$ cat src/rtl/addsub_mw_seq.sv
// Multi-word add/subtract sequencer: drives one shared 16-bit add/sub unit
// one word per cycle, LSW first, chaining the carry through a register.
module addsub_mw_seq #(
   parameter int unsigned WORDS = 4,
   parameter int unsigned CW    = 4
) (
   input  logic                  clk,
   input  logic                  rst,
   input  logic                  start,
   input  logic                  sub,
   input  logic [16*WORDS-1:0]   op_a,
   input  logic [16*WORDS-1:0]   op_b,
   output logic                  busy,
   output logic                  done,
   output logic [16*WORDS-1:0]   result,
   output logic                  carry_out,
   output logic                  overflow,
   output logic                  zero,
   output logic [15:0]           au_inA,
   output logic [15:0]           au_inB,
   output logic                  au_c_in,
   output logic                  au_sel,
   input  logic [15:0]           au_out,
   input  logic                  au_c_out
);

   localparam int unsigned W = 16 * WORDS;

   localparam logic [1:0] ST_IDLE = 2'd0;
   localparam logic [1:0] ST_RUN  = 2'd1;
   localparam logic [1:0] ST_DONE = 2'd2;

   localparam logic [CW-1:0] LAST_IDX = CW'(WORDS - 1);

   logic [1:0]    state_q, state_d;
   logic [CW-1:0] idx_q, idx_d;
   logic          carry_q, carry_d;
   logic          sub_q, sub_d;
   logic [W-1:0]  a_q, a_d;
   logic [W-1:0]  b_q, b_d;
   logic [W-1:0]  result_q, result_d;
   logic          carry_out_q, carry_out_d;
   logic          overflow_q, overflow_d;
   logic          zero_q, zero_d;

   logic [CW-1:0] idx_eff;
   logic [15:0]   word_a, word_b;
   logic          accept;

   // Outside RUN the index sits one past the last word; clamp it so the unit
   // inputs keep showing the last word processed.
   always_comb begin
      idx_eff = (idx_q > LAST_IDX) ? LAST_IDX : idx_q;
      word_a  = '0;
      word_b  = '0;
      for (int unsigned w = 0; w < WORDS; w++) begin
         if (idx_eff == CW'(w)) begin
            word_a = a_q[16*w +: 16];
            word_b = b_q[16*w +: 16];
         end
      end
   end

   assign au_inA  = word_a;
   assign au_inB  = word_b;
   assign au_sel  = sub_q;
   assign au_c_in = carry_q;

   assign accept = start && (state_q != ST_RUN);

   always_comb begin
      state_d     = state_q;
      idx_d       = idx_q;
      carry_d     = carry_q;
      sub_d       = sub_q;
      a_d         = a_q;
      b_d         = b_q;
      result_d    = result_q;
      carry_out_d = carry_out_q;
      overflow_d  = overflow_q;
      zero_d      = zero_q;

      case (state_q)
         ST_RUN: begin
            for (int unsigned w = 0; w < WORDS; w++) begin
               if (idx_q == CW'(w)) begin
                  result_d[16*w +: 16] = au_out;
               end
            end
            carry_d = au_c_out;
            idx_d   = idx_q + CW'(1);
            if (idx_q == LAST_IDX) begin
               // Lower words were cleared at accept and filled in order.
               carry_out_d = au_c_out;
               overflow_d  = (a_q[W-1] == (b_q[W-1] ^ sub_q)) &&
                             (au_out[15] != a_q[W-1]);
               zero_d      = (au_out == '0) && (result_q[W-17:0] == '0);
               state_d     = ST_DONE;
            end
         end
         ST_DONE: state_d = ST_IDLE;
         default: state_d = ST_IDLE;
      endcase

      if (accept) begin
         a_d         = op_a;
         b_d         = op_b;
         sub_d       = sub;
         idx_d       = '0;
         carry_d     = sub;
         result_d    = '0;
         carry_out_d = 1'b0;
         overflow_d  = 1'b0;
         zero_d      = 1'b0;
         state_d     = ST_RUN;
      end
   end

   always_ff @(posedge clk) begin
      if (rst) begin
         state_q     <= ST_IDLE;
         idx_q       <= '0;
         carry_q     <= 1'b0;
         sub_q       <= 1'b0;
         a_q         <= '0;
         b_q         <= '0;
         result_q    <= '0;
         carry_out_q <= 1'b0;
         overflow_q  <= 1'b0;
         zero_q      <= 1'b0;
      end else begin
         state_q     <= state_d;
         idx_q       <= idx_d;
         carry_q     <= carry_d;
         sub_q       <= sub_d;
         a_q         <= a_d;
         b_q         <= b_d;
         result_q    <= result_d;
         carry_out_q <= carry_out_d;
         overflow_q  <= overflow_d;
         zero_q      <= zero_d;
      end
   end

   assign busy      = (state_q == ST_RUN);
   assign done      = (state_q == ST_DONE);
   assign result    = result_q;
   assign carry_out = carry_out_q;
   assign overflow  = overflow_q;
   assign zero      = zero_q;

endmodule

$ cat config.mk
export PLATFORM = ihp-sg13g2
export DESIGN_NAME = addsub_mw_seq
export DESIGN_NICKNAME = d
export VERILOG_FILES = /design/src/rtl/addsub_mw_seq.sv
export SDC_FILE = /design/constraint.sdc
export NUM_CORES = 1
export LEC_CHECK = 0
export ABC_AREA = 1
export BUFFER_PORTS_ARGS = -buffer_cell sg13g2_buf_2
export CAP_MARGIN = 20
export CELL_PAD_IN_SITES_DETAIL_PLACEMENT = 2
export CELL_PAD_IN_SITES_GLOBAL_PLACEMENT = 2
export CORE_MARGIN = 17
export CORE_UTILIZATION = 31
export DETAILED_ROUTE_END_ITERATION = 10
export PLACE_DENSITY = 0.77
export SETUP_SLACK_MARGIN = 0.02
export SLEW_MARGIN = 20
export SYNTH_ARGS = -nofsm -noshare
export SYNTH_HDL_FRONTEND = slang
export SYNTH_SLANG_ARGS = --single-unit
$ cat constraint.sdc
create_clock -name clk -period 1 [get_ports clk]
set_input_delay 0.2 -clock clk [delete_from_list [all_inputs] [get_ports clk]]
set_output_delay 0.2 -clock clk [all_outputs]
set_load 0.005 [all_outputs]
==> flow_metrics.py, run 1 <==
metrics = {
    "grt": {
        "grt_pass1_vias": 10173,
        "overflow": 0,
        "grt_pass1_wl_um": 75880,
        "grt_usage": 0.09049,
        "grt_max_degree": 9,
        "antenna_found_initial": 0,
    },
    "layout": {
        "diodes": 0,
        "multi_input_area_mm2": 0.005888,
        "final_nets": 1907,
        "n_fill_cell": 3381,
        "drive_gt1_frac": 0.3087,
        "syn_to_final_growth_pct": 59.95,
        "regArea_mm2": 0.009950,
        "fin_cells": 1759,
    },
    "floorplanning": {
        "die_y_um": 269.2,
        "core_area_mm2": 0.05412,
        "die_x_um": 269.2,
        "tap_cells": 0,
        "io_pins": 252,
        "die-area_mm2": 0.07246,
        "rows": 61,
        "start_util": 0.3168,
    },
    "route": {
        "dr.pass1.iters": 4,
        "ant_nets": 0,
        "wl_metal3_um": 23280,
        "wl_per_cell_um": 31.44,
        "drcViolationCount": 0,
        "drtIter0Drc": 432,
        "metal2Wirelength_um": 31120,
        "viasPerCell": 5.298,
        "vias": 9319,
        "wl_um": 55300,
        "wl_metal4_um": 893,
    },
    "timing": {
        "setup_tns_ps": -31590,
        "slew_headroom": 0.9043,
        "drv_fanout": 0,
        "setup_viol": 186,
        "fin_ws_ps": -507.7,
        "finalCritPeriodShare": 1.508,
        "rsz0062_at_grt": "true",
        "tightestPinTransition_ps": 240.0,
        "holdWs_ps": 96.50,
        "slew_violations": 0,
        "max_freq_ghz": 0.6633,
        "fin_crit_ps": 1508,
        "skew_ps": 3.752,
        "hold_viol": 0,
    },
    "place": {
        "io_buffers": 251,
        "gp_congestion": 0.5567,
        "post-dp-hpwl_um": 41130,
        "dp_cells": 1659,
        "dp_slack_ps": -315.7,
    },
    "run_status": {
        "status": "finished, violations left",
        "violations": "setup timing",
    },
    "job": {
        "maxCapViolCount": 0,
    },
    "pwr": {
        "p_total_mw": 21.42,
        "p_comb_frac": 0.122,
        "clockPowerShare": 0.330,
        "p_seq_frac": 0.548,
        "max-vdd-ir-drop_uv": 14850,
        "swShare": 0.1826,
        "p_int_mw": 17.51,
        "p_leak_nw": 1874,
        "p_per_area_mw_per_mm2": 781.2,
        "p_sw_mw": 3.912,
    },
    "clock_tree": {
        "ctsLongestPathBuffers": 3,
        "cts.htree.levels": 2,
        "cts_tree": "built",
        "cts_buffers": 31,
        "clk_latency_ps": 310,
        "cts_sinks": 203,
        "clkTransAtPathRegs_ps": 30,
        "root_buffer": "buf_8",
    },
    "min_path": {
        "whs_path_depth": 3,
        "hold_path.class": "input port to flop",
    },
    "yosys": {
        "synthCells": 1096,
        "synth_area_leaders": "dfrbpq_1, o21ai_1, a21oi_1",
        "synth_seq_cells": 203,
        "syn_area_per_cell_um2": 15.64,
        "synthFlopType": "dfrbpq_1",
        "syn_area_mm2": 0.01715,
        "synth_top_cell_by_area": "dfrbpq_1",
        "synth_top_area_share": 0.5800,
        "yosys_warnings": 1,
        "ys_seq_area_frac": 0.5800,
        "yosysUniqueCellTypes": 22,
    },
    "critical_path": {
        "critPathKind": "flop to output port",
        "path_max_fanout": 8,
        "reg2reg_slack_ps": -420,
        "crit_path_start": "idx_q[3]",
        "cp.required_ps": 800,
        "regToRegEndpoint": "result[1]",
        "r2r-start": "idx_q[3]",
        "cp-endpoint": "au_inB[12]",
        "end_kind": "output port",
        "startpoint_type": "flop",
        "critical_path_arrival_ps": 1310,
        "reg2regPathDepth": 13,
    },
}
[power by group through the flow]
stage	logic (mW)	clock network, mW	registers [mW]
after floorplan	0.774	0	11.7
after global placement	1.75	0	11.8
after detailed placement	1.82	0	11.8
after CTS	2.13	7.13	11.7
after global routing	2.83	7.46	11.8
final	2.61	7.06	11.7
[stage by stage]
step	instance area (um^2)	util
after floorplan	18610	-
after global placement	22630	0.4181
after detailed placement	22660	0.4186
after CTS	25450	0.4702
after global routing	27420	0.5067
final	27420	0.5067
[registers in the layout, summed over array words and instances, names as in the netlist]
signal     count
overflow       1
au_sel         1
zero           1
result        64
state_q        2
idx_q          4
b_q           64
a_q           64
carry_out      1
au_c_in        1
[logic make-up after synthesis]
family,count (synthesis),synth area share
XOR/XNOR,3,0.002540
flip-flops,203,0.5800
AND/OR/NAND/NOR,235,0.1080
AO/OA/AOI/OAI,403,0.2143
other,1,0.0004233
buffers and inverters,251,0.09471
[layout make-up]
type	instances	share of cell area
tie	203	0.05372
multi-input combinational	641	0.2147
inverter	176	0.03652
sequential	203	0.3628
timing repair buffer	502	0.2800
clock buffer	34	0.05227
[cells in the mapped netlist, types with 5 or more instances]
library cell and count:
a21oi_1 196, a22oi_1 10, buf_1 42, buf_2 27, dfrbpq_1 203, inv_1 172
nand2_1 134, nand2_2 5, nand3_1 11, nand4_1 22, nor2_1 53, nor3_1 6
o21ai_1 197
[cell usage in the layout, fill, tap and decap left out, types with 5 or more instances in the layout]
cell,Yosys,layout
buf_2,27,275
tiehi,1,203
dfrbpq_1,203,200
o21ai_1,197,197
a21oi_1,196,176
inv_1,172,168
nand2_1,134,91
buf_16,0,89
buf_1,42,85
buf_8,2,77
nand2_2,5,48
nor2_1,53,47
nand4_1,22,22
a21oi_2,0,20
nand3_1,11,11
a22oi_1,10,10
buf_4,4,9
nor2_2,2,8
inv_4,1,5
nor3_2,1,5
[worst min path at each step]
stage / start / endpoint / slack, ps
after floorplan: rst / state_q[1] / 260
after global routing: op_a[5] / a_q[5] / 60
after CTS: rst / state_q[1] / 9
after detailed placement: b_q[38] / b_q[38] / 280
final: op_b[57] / b_q[57] / 100
after global placement: a_q[48] / a_q[48] / 280
[critical path: stages (launching register included)]
cell      delay [ps]
dfrbpq_2         180
nor2_2           110
buf_1            110
nand2_2           80
inv_4             60
buf_16            90
buf_1             90
nand2_1          100
nand3_1           90
buf_2             90
[per-layer routing]
| metal | GRT usage | part of all wire |
|---|---|---|
| Metal5 | 0 | 0.00022 |
| Metal4 | 0 | 0.016 |
| Metal2 | 0.2237 | 0.56 |
| Metal3 | 0.1460 | 0.42 |
[what timing repair did]
item,4_1_cts,5_1_grt
endpoints found under the setup margin,186,215
hold buffers,0,1
cloned,0,0
endpoints found under the hold margin,0,1
pin swaps,27,65
setup buffers,43,48
resized for setup,149,178
Note: power is estimated with default switching activity, not from simulation.
==> inputs of run 2 (changes only) <==
--- a/config.mk
+++ b/config.mk
@@ -15,5 +15,5 @@
 export DETAILED_ROUTE_END_ITERATION = 10
 export PLACE_DENSITY = 0.77
-export SETUP_SLACK_MARGIN = 0.02
+export SETUP_SLACK_MARGIN = 0.4
 export SLEW_MARGIN = 20
 export SYNTH_ARGS = -nofsm -noshare
==> constraint.sdc (replaced) <==
create_clock -name clk -period 1 [get_ports clk]
set_input_delay 0.05 -clock clk [delete_from_list [all_inputs] [get_ports clk]]
set_output_delay 0.05 -clock clk [all_outputs]
set_load 0.005 [all_outputs]
==> flow_metrics.py, run 2 (synthesis gave the netlist of run 1 again) <==
metrics = {
    "run_status": {
        "status": "finished, violations left",
        "violations": "setup timing",
    },
    "grt": {
        "grt_max_degree": 9,
        "grt_usage": 0.1230,
        "antenna_found_initial": 0,
        "grt_pass1_wl_um": 101000,
        "grt_pass1_vias": 11780,
        "overflow": 0,
    },
    "timing": {
        "drv_fanout": 0,
        "hold_viol": 0,
        "fin_ws_ps": -513.6,
        "skew_ps": 11.80,
        "max_freq_ghz": 0.6607,
        "finalCritPeriodShare": 1.514,
        "slew_violations": 0,
        "setup_tns_ps": -39010,
        "rsz0062_at_grt": "true",
        "setup_viol": 225,
        "tightestPinTransition_ps": 237.5,
        "slew_headroom": 0.9053,
        "fin_crit_ps": 1514,
    },
    "pwr": {
        "p_sw_mw": 4.542,
        "p_leak_nw": 1727,
        "p_seq_frac": 0.525,
        "p_per_area_mw_per_mm2": 713.5,
        "clockPowerShare": 0.320,
        "swShare": 0.2014,
        "p_comb_frac": 0.155,
        "p_int_mw": 18.01,
        "max-vdd-ir-drop_uv": 20750,
    },
    "critical_path": {
        "startpoint_type": "flop",
        "critPathKind": "flop to flop",
        "cp.required_ps": 1170,
        "path_max_fanout": 6,
        "end_kind": "flop",
        "critical_path_arrival_ps": 1690,
    },
    "route": {
        "dr.pass1.iters": 5,
        "drtIter0Drc": 929,
        "wl_metal3_um": 30370,
        "viasPerCell": 5.963,
        "vias": 11717,
        "drcViolationCount": 0,
        "wl_um": 81110,
        "wl_metal4_um": 3654,
        "wl_per_cell_um": 41.28,
        "ant_nets": 0,
        "metal2Wirelength_um": 47090,
    },
    "layout": {
        "fin_cells": 1965,
        "n_fill_cell": 3111,
        "drive_gt1_frac": 0.3491,
        "diodes": 0,
        "fin_util": 0.5840,
        "final_nets": 2113,
        "final_common_cell": "buf_2",
        "layout_common_cells": "buf_2, tiehi, o21ai_1",
        "syn_to_final_growth_pct": 84.34,
    },
    "clock_tree": {
        "clk_latency_ps": 310,
        "clkTransAtPathRegs_ps": 30,
        "cts_sinks": 203,
        "root_buffer": "buf_8",
        "cts_buffers": 31,
        "ctsLongestPathBuffers": 3,
        "cts.htree.levels": 2,
        "cts_tree": "built",
    },
    "place": {
        "io_buffers": 251,
        "dp_cells": 1647,
        "gp_congestion": 0.5564,
        "post-dp-hpwl_um": 40600,
    },
    "floorplanning": {
        "die_y_um": 269.2,
        "tap_cells": 0,
        "io_pins": 252,
        "rows": 61,
        "core_area_mm2": 0.05412,
        "die_x_um": 269.2,
        "die-area_mm2": 0.07246,
        "start_util": 0.3168,
    },
    "min_path": {
        "hold_path.class": "input port to flop",
    },
    "job": {
        "maxCapViolCount": 0,
    },
}
-- run 2: cell count changes in the layout (fill, tap and decap cells not counted), sizes merged --
cell and change:
buf +68, dlygate4sd3 +138
-- run 2: cell type report --
cell class	instances	area [um^2]	area share
inverters	176	1043	0.03301
flip-flops and latches	203	10070	0.3185
multi-input cells	641	6096	0.1929
repair buffers	708	11490	0.3636
clock buffers	34	1433	0.04535
tie cells	203	1473	0.04661
-- run 2: critical path: stages (launching register included) --
cell and delay, ps:
dfrbpq_1 200, nor2_2 100, inv_2 70, nor3_2 170, buf_2 150, buf_1 70
buf_1 60, buf_1 70, buf_2 70, nand2_2 50, buf_8 110, buf_8 90
o21ai_1 120, a21oi_1 70
-- run 2: timing repair --
| item | CTS | global route |
|---|---|---|
| setup buffers | 88 | 57 |
| endpoints found under the setup margin | 306 | 306 |
| pin swaps | 72 | 79 |
| hold buffers | 139 | 0 |
| endpoints found under the hold margin | 153 | 0 |
| resized for setup | 319 | 184 |
-- run 2: worst paths after layout --
kind / startpoint / to / slack [ps] / depth (start not counted)
worst max register to register: idx_q[3] / result[25] / -510 / 13
worst max-delay path: idx_q[3] / result[25] / -510 / 13
worst min-delay path: op_a[47] / a_q[47] / 20 / 3
worst min register to register: b_q[21] / b_q[21] / 290 / 2
-- run 2: routing by layer --
layer | up-vias | GRT usage | share of wire
Metal3 | 412 | 0.1702 | 0.37
Metal2 | 6007 | 0.3363 | 0.58
Metal5 | - | 0 | 0
Metal4 | 0 | 0.003668 | 0.045
Metal1 | 5298 | - | -
-- run 2: through the flow --
step	worst slack [ps]	area (um^2)	power, mW	hold WS [ps]
5_1_grt	-633.0	31610	23.07	5.346
3_3_place_gp	-102.9	22410	13.50	176.7
3_5_place_dp	-198.4	22420	13.56	179.6
4_1_cts	-306.6	29670	21.59	0.7686
2_1_floorplan	74.36	19150	12.65	105.9
6_report	-513.6	31610	22.55	18.27
-- run 2: power by group through the flow --
| stage | sequential (mW) | combinational (mW) | clock [mW] |
|---|---|---|---|
| 2_1_floorplan | 11.7 | 0.906 | 0 |
| 4_1_cts | 11.7 | 2.78 | 7.07 |
| 6_report | 11.8 | 3.50 | 7.22 |
| 3_3_place_gp | 11.8 | 1.70 | 0 |
| 3_5_place_dp | 11.8 | 1.76 | 0 |
| 5_1_grt | 11.9 | 3.69 | 7.53 |
==> inputs of run 3 (changes only) <==
Settings changed: SKIP_LAST_GASP set to 1.
==> flow_metrics.py, run 3 (synthesis gave the netlist of run 1 again) <==
metrics = {
    "run_status": {
        "status": "finished, violations left",
        "violations": "setup timing",
    },
    "clock_tree": {
        "cts_buffers": 31,
        "ctsLongestPathBuffers": 3,
        "clkTransAtPathRegs_ps": 30,
        "cts_sinks": 203,
        "root_buffer": "buf_8",
        "cts_tree": "built",
        "clk_latency_ps": 310,
        "cts.htree.levels": 2,
    },
    "min_path": {
        "holdPathEnd": "b_q[13]",
        "hold_path.class": "input port to flop",
        "min-delay-start": "op_b[13]",
        "whs_path_depth": 3,
    },
    "place": {
        "placed_area_mm2": 0.02242,
        "gp_congestion": 0.5564,
        "post-dp-hpwl_um": 40600,
        "io_buffers": 251,
    },
    "route": {
        "viasPerCell": 6.045,
        "ant_nets": 0,
        "wl_per_cell_um": 41.67,
        "vias": 11902,
        "drcViolationCount": 0,
        "dr.pass1.iters": 5,
        "drtIter0Drc": 964,
        "wl_um": 82050,
    },
    "job": {
        "maxCapViolCount": 0,
    },
    "timing": {
        "finalCritPeriodShare": 1.547,
        "slew_violations": 0,
        "slew_headroom": 0.8939,
        "skew_ps": 9.076,
        "drv_fanout": 0,
        "tightestPinTransition_ps": 266.1,
        "max_freq_ghz": 0.6463,
        "fin_ws_ps": -547.3,
        "rsz0062_at_grt": "true",
        "hold_viol": 0,
        "fin_crit_ps": 1547,
        "setup_viol": 236,
    },
    "floorplanning": {
        "core_area_mm2": 0.05412,
        "die_y_um": 269.2,
        "die_x_um": 269.2,
        "tap_cells": 0,
        "io_pins": 252,
        "rows": 61,
        "start_util": 0.3168,
        "die-area_mm2": 0.07246,
    },
    "pwr": {
        "p_int_mw": 17.98,
        "clockPowerShare": 0.324,
        "p_leak_nw": 1731,
        "p_per_area_mw_per_mm2": 717.5,
        "p_total_mw": 22.61,
        "p_seq_frac": 0.523,
        "swShare": 0.2046,
        "p_sw_mw": 4.626,
        "max-vdd-ir-drop_uv": 16660,
        "p_comb_frac": 0.153,
    },
    "layout": {
        "final_nets": 2117,
        "diodes": 0,
        "final_area_mm2": 0.03151,
        "fin_util": 0.5823,
        "drive_gt1_frac": 0.3382,
        "layout_common_cells": "buf_2, tiehi, o21ai_1",
        "final_common_cell": "buf_2",
        "syn_to_final_growth_pct": 83.79,
        "n_fill_cell": 3115,
    },
    "critical_path": {
        "startpoint_type": "flop",
        "path_max_fanout": 6,
        "crit_family": "buffers and inverters",
        "slowest_delay_ps": 200,
        "r2r-start": "idx_q[2]",
        "cp_slowest_cell": "a22oi_1",
        "worst_path_most_repeated_cell": "buf_2",
        "cp.required_ps": 950,
        "reg2reg_slack_ps": -420,
        "regToRegEndpoint": "result[18]",
        "reg2regPathDepth": 12,
        "critPathKind": "flop to output port",
        "critical_path_arrival_ps": 1500,
        "path_cells": "nor2_2, buf_2, nand2_2, buf_8, buf_2, a22oi_1, nand3_1, buf_2",
        "crit_buf_inv": 4,
        "end_kind": "output port",
    },
    "grt": {
        "grt_max_degree": 9,
        "grt_usage": 0.1265,
        "antenna_found_initial": 0,
        "grt_pass1_wl_um": 103200,
        "grt_pass1_vias": 11757,
        "overflow": 0,
    },
}
==> run 3: changes by cell type in the layout (fill, tap and decap cells not counted), moves of 2 or more <==
cell / previous run / this run
a21oi_1: 140 / 138
a21oi_2: 56 / 58
buf_1: 113 / 127
buf_2: 280 / 274
buf_4: 13 / 11
nand2_1: 91 / 103
nand2_2: 48 / 36
==> run 3: worst reg2reg max path, stage by stage, from the launching register on <==
cell,delay (ps)
dfrbpq_2,180
nor2_2,100
inv_2,70
nor3_2,140
buf_1,110
buf_1,70
buf_1,60
buf_2,70
nand2_2,60
buf_8,110
buf_16,90
o21ai_1,130
a21oi_1,90
==> run 3: what timing repair did <==
action / CTS / global route
setup buffers: 88 / 61
endpoints found under the hold margin: 153 / 0
pin swaps: 71 / 84
gates cloned: 0 / 0
endpoints found under the setup margin: 306 / 306
gates resized for setup: 316 / 163
hold buffers: 139 / 0
==> run 3: power by group through the flow <==
stage,Clock (mW),Sequential (mW),Combinational [mW]
detailed placement,0,11.8,1.76
finish,7.32,11.8,3.47
global route,7.60,11.9,3.66
CTS,7.07,11.7,2.78
floorplan,0,11.7,0.906
global placement,0,11.8,1.70
==> run 3: routing by layer <==
| metal | routed length, um | vias to the layer above | global-route usage |
|---|---|---|---|
| Metal1 | - | 5302 | - |
| Metal2 | 47440 | 6070 | 0.3505 |
| Metal3 | 30240 | 522 | 0.1714 |
| Metal4 | 4330 | 8 | 0.003550 |
| Metal5 | 36 | - | 0 |
==> run 3: how the worst max path moves through the flow <==
stage	start	endpoint	slack (ps)	cells past startpoint
floorplan	idx_q[2]	result[33]	70	8
global placement	idx_q[2]	au_inA[10]	-100	8
detailed placement	state_q[1]	b_q[12]	-200	9
CTS	idx_q[0]	au_inB[2]	-310	8
global route	idx_q[2]	au_inA[1]	-620	8
finish	idx_q[2]	au_inA[1]	-550	8
==> run 3: final cells by class <==
type / instances / area (um^2) / area share
tie: 203 / 1473 / 0.04675
multi-input combinational: 641 / 6066 / 0.1925
sequential: 203 / 10070 / 0.3194
inverter: 176 / 1032 / 0.03276
timing repair buffer: 712 / 11440 / 0.3631
clock buffer: 34 / 1433 / 0.04549
==> run 3: per-stage QoR <==
step	hold slack [ps]	setup slack (ps)	cells	setup TNS, ps
after floorplan	105.9	74.36	1298	0
final	18.10	-547.3	1969	-47130
after detailed placement	179.6	-198.4	1647	-9429
after global placement	176.7	-102.9	1646	-4857
after global routing	17.52	-624.7	1969	-60700
after CTS	0.7686	-306.6	1908	-17460
